**src/rtl/rightmost_bit_sequencer_pkg.sv**
```systemverilog
// Shared types and constants for the rightmost-bit sequencer.
// Holds the state encoding, the index-width helper and the width-correct ONE constant.
package rightmost_bit_sequencer_pkg;

    typedef enum logic {
        STATE_IDLE = 1'b0,
        STATE_RUN  = 1'b1
    } state_e;

    // Resized to the mask width at the point of use so r - 1 and ~r + 1 stay WORD_WIDTH wide.
    localparam int unsigned ONE = 1;

    // Index width for a one-hot of n bits. Never returns less than 1.
    function automatic int unsigned index_width(input int unsigned n);
        int unsigned w;
        w = 1;
        while ((32'd1 << w) < n) begin
            w++;
        end
        return w;
    endfunction

endpackage

```
**src/rtl/rightmost_bit_sequencer_onehot_to_binary.sv**
```systemverilog
// One-hot to binary encoder used for the optional bit_index output.
// An all-zero input encodes to zero.
module onehot_to_binary
    import rightmost_bit_sequencer_pkg::*;
#(
    parameter int unsigned WORD_WIDTH  = 8,
    parameter int unsigned INDEX_WIDTH = index_width(WORD_WIDTH)
) (
    input  logic [WORD_WIDTH-1:0]  onehot_i,
    output logic [INDEX_WIDTH-1:0] index_o
);

    always_comb begin
        index_o = '0;
        for (int unsigned i = 0; i < WORD_WIDTH; i++) begin
            if (onehot_i[i]) begin
                index_o = index_o | INDEX_WIDTH'(i);
            end
        end
    end

endmodule

```
**src/rtl/rightmost_bit_sequencer.sv**
```systemverilog
// Emits the set bits of a request mask one per handshake, lowest bit first.
// Optional bit_index output enabled by defining RIGHTMOST_BIT_SEQUENCER_INDEX_EN.
module rightmost_bit_sequencer
    import rightmost_bit_sequencer_pkg::*;
#(
    parameter int unsigned WORD_WIDTH = 8
) (
    input  logic                                 clock,
    input  logic                                 reset_n,
    input  logic                                 mask_valid,
    output logic                                 mask_ready,
    input  logic [WORD_WIDTH-1:0]                mask_in,
    output logic                                 bit_valid,
    input  logic                                 bit_ready,
    output logic [WORD_WIDTH-1:0]                bit_onehot,
`ifdef RIGHTMOST_BIT_SEQUENCER_INDEX_EN
    output logic [index_width(WORD_WIDTH)-1:0]   bit_index,
`endif
    output logic                                 bit_last
);

    localparam logic [WORD_WIDTH-1:0] ONE_W = WORD_WIDTH'(ONE);

    state_e                state_q, state_d;
    logic [WORD_WIDTH-1:0] rem_q, rem_d;
    logic                  run;
    logic                  last;
    logic                  mask_nz;
    logic [WORD_WIDTH-1:0] lsb;
    logic [WORD_WIDTH-1:0] cleared;

    assign run     = (state_q == STATE_RUN);
    assign mask_nz = (mask_in != '0);
    assign lsb     = rem_q & (~rem_q + ONE_W);
    assign cleared = rem_q & (rem_q - ONE_W);
    assign last    = run && (cleared == '0);

    always_comb begin
        state_d    = state_q;
        rem_d      = rem_q;
        mask_ready = 1'b0;
        unique case (state_q)
            STATE_IDLE: begin
                mask_ready = 1'b1;
                if (mask_valid && mask_nz) begin
                    rem_d   = mask_in;
                    state_d = STATE_RUN;
                end
            end
            STATE_RUN: begin
                if (bit_ready) begin
                    rem_d = cleared;
                    // Last beat overlaps the next load so back-to-back masks have no bubble.
                    if (last) begin
                        mask_ready = 1'b1;
                        if (mask_valid && mask_nz) begin
                            rem_d = mask_in;
                        end else begin
                            state_d = STATE_IDLE;
                        end
                    end
                end
            end
            default: begin
                state_d = STATE_IDLE;
                rem_d   = '0;
            end
        endcase
    end

    always_ff @(posedge clock or negedge reset_n) begin
        if (!reset_n) begin
            state_q <= STATE_IDLE;
            rem_q   <= '0;
        end else begin
            state_q <= state_d;
            rem_q   <= rem_d;
        end
    end

    assign bit_valid  = run;
    assign bit_onehot = run ? lsb : '0;
    assign bit_last   = last;

`ifdef RIGHTMOST_BIT_SEQUENCER_INDEX_EN
    localparam int unsigned INDEX_WIDTH = index_width(WORD_WIDTH);

    logic [WORD_WIDTH-1:0]  next_onehot;
    logic [INDEX_WIDTH-1:0] index_q, index_d;

    // Encode the next remaining mask so the index register lines up with rem_q.
    assign next_onehot = rem_d & (~rem_d + ONE_W);

    onehot_to_binary #(
        .WORD_WIDTH  (WORD_WIDTH),
        .INDEX_WIDTH (INDEX_WIDTH)
    ) u_onehot_to_binary (
        .onehot_i (next_onehot),
        .index_o  (index_d)
    );

    always_ff @(posedge clock or negedge reset_n) begin
        if (!reset_n) begin
            index_q <= '0;
        end else begin
            index_q <= index_d;
        end
    end

    assign bit_index = run ? index_q : '0;
`endif

endmodule

```
**config.mk**
```make
export PLATFORM = asap7
export DESIGN_NAME = rightmost_bit_sequencer
export DESIGN_NICKNAME = d
export VERILOG_FILES = /design/src/rtl/rightmost_bit_sequencer_pkg.sv /design/src/rtl/rightmost_bit_sequencer_onehot_to_binary.sv /design/src/rtl/rightmost_bit_sequencer.sv
export SDC_FILE = /design/constraint.sdc
export NUM_CORES = 1
export LEC_CHECK = 0
export ABC_AREA = 0
export BUFFER_PORTS_ARGS = -buffer_cell BUFx2_ASAP7_75t_R
export CAP_MARGIN = 20
export CELL_PAD_IN_SITES_DETAIL_PLACEMENT = 1
export CELL_PAD_IN_SITES_GLOBAL_PLACEMENT = 2
export CORE_AREA = 3 3 8.6 8.8
export CORNER = TC
export CTS_BUF_LIST = BUFx2_ASAP7_75t_R BUFx4_ASAP7_75t_R BUFx8_ASAP7_75t_R
export DETAILED_ROUTE_END_ITERATION = 16
export DIE_AREA = 0 0 11.6 11.8
export PLACE_DENSITY = 0.79
export SKIP_LAST_GASP = 1
export SLEW_MARGIN = 20
export SYNTH_ARGS = -nofsm -noshare
export SYNTH_HDL_FRONTEND = slang
export SYNTH_HIERARCHICAL = 1
export SYNTH_MINIMUM_KEEP_SIZE = 0
export SYNTH_SLANG_ARGS = --single-unit
```
**constraint.sdc**
```tcl
# times in ps, capacitances in fF
create_clock -name clock -period 300 [get_ports clock]
set_input_delay 15 -clock clock [delete_from_list [all_inputs] [get_ports clock]]
set_output_delay 15 -clock clock [all_outputs]
set_load 0.5 [all_outputs]
```
Word-level counts from Yosys, hierarchy flattened. Index checks and enable logic that the tools add are counted.

Flip-flop bits (word level): 9. Logic and storage cells: 28.

Add/sub/neg operators: 2. Equal/unequal tests: 2. Muxes and demuxes: 13. Bitwise gates (word level): 4. Reduce and logical (&&, ||, !) cells: 5.

Operator list (count): $mux W8 (5); $and A8 B8 Y8 (2); $pmux W8 S2 (1); $add A8 B1 Y8 const B (1); $logic_not A8 Y1 (1); $not A8 Y8 (1); $reduce_bool A8 Y1 (1); $sub A8 B1 Y8 const B (1); $mux W1 (5); $ne A2 B2 Y1 const B (2); $pmux W1 S2 (2); $logic_and A1 B1 Y1 (2); $reduce_and A2 Y1 (1); $not A1 Y1 (1).

Longest topological paths before layout.
Word-level depth: 7. Mapped depth: 7.

Worst setup path before layout. No wires, ideal clock.

Path type: reg2reg. Start: register rem_q[3]. End: register rem_q[0]. Data arrival time: 262.1 ps. Slack: 29.2 ps. Stages on the path, launching flop included: 6. Period minus slack after synthesis: 270.8 ps. Cell sequence: DFFASRHQNx1 AND5x2 OA211x2 OA221x2 OA21x2 AO32x1.

Word-level cells in the longest chain between the ends: 7.

RTL lines: start, declared (line rightmost_bit_sequencer.sv:25) `logic [WORD_WIDTH-1:0] rem_q, rem_d;`; start signal, assigned (line rightmost_bit_sequencer.sv:77) `rem_q <= rem_d;`; $sub A8 B1 Y8 (line rightmost_bit_sequencer.sv:35) `assign cleared = rem_q & (rem_q - ONE_W);`; $and A8 B8 Y8 * (line rightmost_bit_sequencer.sv:35); $logic_not A8 Y1 * (line rightmost_bit_sequencer.sv:36) `assign last = run && (cleared == '0);`; $logic_and A1 B1 Y1 * (line rightmost_bit_sequencer.sv:36); $mux W8 * (line rightmost_bit_sequencer.sv:54) `if (last) begin`; $mux W8 * (line rightmost_bit_sequencer.sv:51) `if (bit_ready) begin`; $pmux W8 S2 * (line rightmost_bit_sequencer.sv:42) `unique case (state_q)`.

Every way passes the cells marked *; elsewhere a longest branch is shown, timed or not. The select of a mux whose other input is x is not followed. A chain may end at the register's enable or synchronous reset.

Worst setup path after layout.
Start: register rem_q[3]. End: output port mask_ready.

Word-level cells in the longest chain between the ends: 7.

RTL lines: $sub A8 B1 Y8 (line rightmost_bit_sequencer.sv:35); $and A8 B8 Y8 * (line rightmost_bit_sequencer.sv:35); $logic_not A8 Y1 * (line rightmost_bit_sequencer.sv:36); $logic_and A1 B1 Y1 * (line rightmost_bit_sequencer.sv:36); $mux W1 * (line rightmost_bit_sequencer.sv:54); $mux W1 * (line rightmost_bit_sequencer.sv:51); $pmux W1 S2 * (line rightmost_bit_sequencer.sv:42); end, declared (line rightmost_bit_sequencer.sv:11) `output logic mask_ready,`.

Every way passes the cells marked *; elsewhere a longest branch is shown, timed or not.

==> flow_metrics.env <==
export IMPL_outcome="finished, final reports clean"
export IMPL_synth_top_flop_cell="DFFASRHQNx1"
export IMPL_fp_dieW_um=11.60
export IMPL_finalMaxSlewViolations=0
export IMPL_r2r_start="rem_q[3]"
export IMPL_numClockSinks=9
export IMPL_io_buffers=22
export IMPL_worst_r2r_setup_slack_ps=35
export IMPL_avgSynthCellArea_um2=0.1304
export IMPL_relSlewSlack=0.7690
export IMPL_pre_cts_slack_ps=23.01
export IMPL_grt_pass1_vias=822
export IMPL_final_net_count=132
export IMPL_finalCritPeriodShare=0.9700
export IMPL_worst_slack_ps=9.002
export IMPL_hold_viol=0
export IMPL_startpoint_type="flop"
export IMPL_vdd_drop_max_uv=7980
export IMPL_design_area_um2=13.79
export IMPL_synthArstFlopShare=1.000
export IMPL_grt_max_degree=12
export IMPL_rsz0062_at_grt="no"
export IMPL_yosys_top_cells_area="DFFASRHQNx1, AND3x1, OA211x2"
export IMPL_first_pass_iters=2
export IMPL_crit_path_end_kind="output pin"
export IMPL_clkTransAtPathRegs_ps=17
export IMPL_synth_cell_type_count=23
export IMPL_grtUsageTotal=0.02437
export IMPL_worstMarginPinSlew_ps=73.93
export IMPL_rows=20
export IMPL_p_leak_nw=9.748
export IMPL_place_area_um2=12.76
export IMPL_yosys_warnings=32
export IMPL_drtAntennaViolNets=0
export IMPL_r2r_end="rem_q[7]"
export IMPL_clock_fmax_ghz=3.436
export IMPL_worstSkewPairLatency_ps=38
export IMPL_cap_violations=0
export IMPL_grt_ovfl_total=0
export IMPL_drt_initial_drc_count=14
export IMPL_insertedDiodeCount=0
export IMPL_vias=878
export IMPL_gp_congestion=0.4523
export IMPL_hp_class="in2async"
export IMPL_cp_arrival_ps=276
export IMPL_h_tree_depth=1
export IMPL_synth_top_area_frac=0.3535
export IMPL_wl_per_cell_um=1.704
export IMPL_cts_tree="done"
export IMPL_grt_pass1_wl_um=417
export IMPL_routed_wl_um=271
export IMPL_crit_path_end="mask_ready"
export IMPL_skew_ps=2.233
export IMPL_period_needed_ps=291.0
export IMPL_core_area_um2=30.03
export IMPL_power_per_cell_area_mw_per_mm2=22510
export IMPL_layout_drive_gt1_share=0.4958
export IMPL_yosys_register_bits=9
export IMPL_dp_hpwl_um=232.8
export IMPL_worstSetupPathType="reg2out"
export IMPL_cts_resized=0
export IMPL_synth_compound_area_frac=0.2538
export IMPL_cp_required_ps=285
export IMPL_reg2regPathDepth=5
export IMPL_synth_xor_area_share=0
export IMPL_synth_comb_area_leader="simple AND/OR/NAND/NOR gates"
export IMPL_synth_commonest_cells="INVx1, DFFASRHQNx1, AND3x1"
export IMPL_setup_viol=0
export IMPL_io_pins=23
export IMPL_yosysMostFrequentCell="INVx1"
export IMPL_vias_per_cell=5.522
export IMPL_synthAdderAreaFrac=0.01511
export IMPL_cts_path_max_buffers=2
export IMPL_drc=0
export IMPL_syn_inst=74
export IMPL_cts_inserted_buffers=3
export IMPL_startpoint="rem_q[3]"
export IMPL_cts_root_buf="BUFx2"
export IMPL_syn_to_final_growth_pct=42.90
export IMPL_yosysSeqAreaShare=0.3535
export IMPL_yosys_area_share_simple=0.2719
export IMPL_yosysTopAreaCell="DFFASRHQNx1"
export IMPL_die_area_um2=136.9
export IMPL_fp_dieH_um=11.80
export IMPL_path_max_fanout=8
export IMPL_initial_utilization=0.3214
export IMPL_setup_tns_final_ps=0
export IMPL_syn_area_um2=9.652
-- per-stage QoR --
stage,power [mW],hold WS (ps),cells,utilization
after floorplan,0.2386,-6.163,82,-
after global placement,0.2841,16.62,145,0.4248
after CTS,0.3153,2.755,159,0.4592
final,0.3104,3.098,159,0.4592
after global routing,0.3280,3.153,159,0.4592
after detailed placement,0.2853,16.59,145,0.4248
-- kinds of logic (layout without fill, tap and decap cells) --
| family | Yosys count | after routing |
|---|---|---|
| flip-flops | 9 | 9 |
| buffers and inverters | 16 | 53 |
| other | 1 | 9 |
| AO/OA/AOI/OAI | 21 | 21 |
| adder cells (fa/ha/maj) | 1 | 1 |
| AND/OR/NAND/NOR | 26 | 26 |
-- power breakdown --
part	internal (mW)	total (mW)	switching (mW)
Sequential	0.0572	0.0740	0.0168
Clock	0.0135	0.0252	0.0118
Combinational	0.115	0.211	0.0960
Total	0.186	0.310	0.125
-- worst max-delay path: stages, from the launching register on --
cell,delay (ps)
DFFASRHQNx1,65
AND5x2,43
OA211x2,44
OA221x2,39
OR2x2,26
BUFx2,20
-- cells in the final DEF, fill, tap and decap left out, types with 3 or more instances in the layout --
master       count
OA211x2          5
BUFx3            6
TIEHIx1          9
OA21x2           4
AO21x1           6
NAND2x1          4
NOR2x1           3
INVx1           12
AO32x1           3
DFFASRHQNx1      9
BUFx2           35
AND3x1           7
-- state kept, by name, indices dropped and copies added (netlist names) --
name,cells
rem_q,8
bit_valid,1
-- layout make-up --
cell class	count	area (µm²)
tie	9	0.3937
inverter	12	0.5249
clock buffer	4	0.2916
sequential	9	3.412
multi-input combinational	48	5.220
timing repair buffer	37	2.785
tap	40	1.166
fill	223	16.24
-- worst min-delay path by stage --
| stage | start | endpoint | depth (start not counted) |
|---|---|---|---|
| floorplan | reset_n | bit_valid | 0 |
| global placement | reset_n | rem_q[5] | 1 |
| detailed placement | reset_n | rem_q[6] | 1 |
| CTS | reset_n | rem_q[6] | 3 |
| global route | reset_n | rem_q[5] | 3 |
| finish | reset_n | rem_q[5] | 3 |
-- routing by layer --
metal | global-route usage | part of all wire | vias to the layer above | routed length, µm
M3 | 0.04489 | 0.44 | 42 | 118
M6 | 0 | 0 | 0 | 0
M7 | 0 | 0 | - | 0
M5 | 0.01534 | 0.081 | 0 | 22
M2 | 0.04531 | 0.36 | 473 | 98
M4 | 0.01496 | 0.11 | 16 | 31
M1 | - | - | 347 | -
-- what timing repair did --
item | 4_1_cts | 5_1_grt
endpoints found under the setup margin | 1 | 1
pin swaps | 0 | 1
setup buffers | 1 | 0
hold buffers | 9 | 0
endpoints found under the hold margin | 16 | 0
No activity file was read; power rests on OpenSTA's default activity.
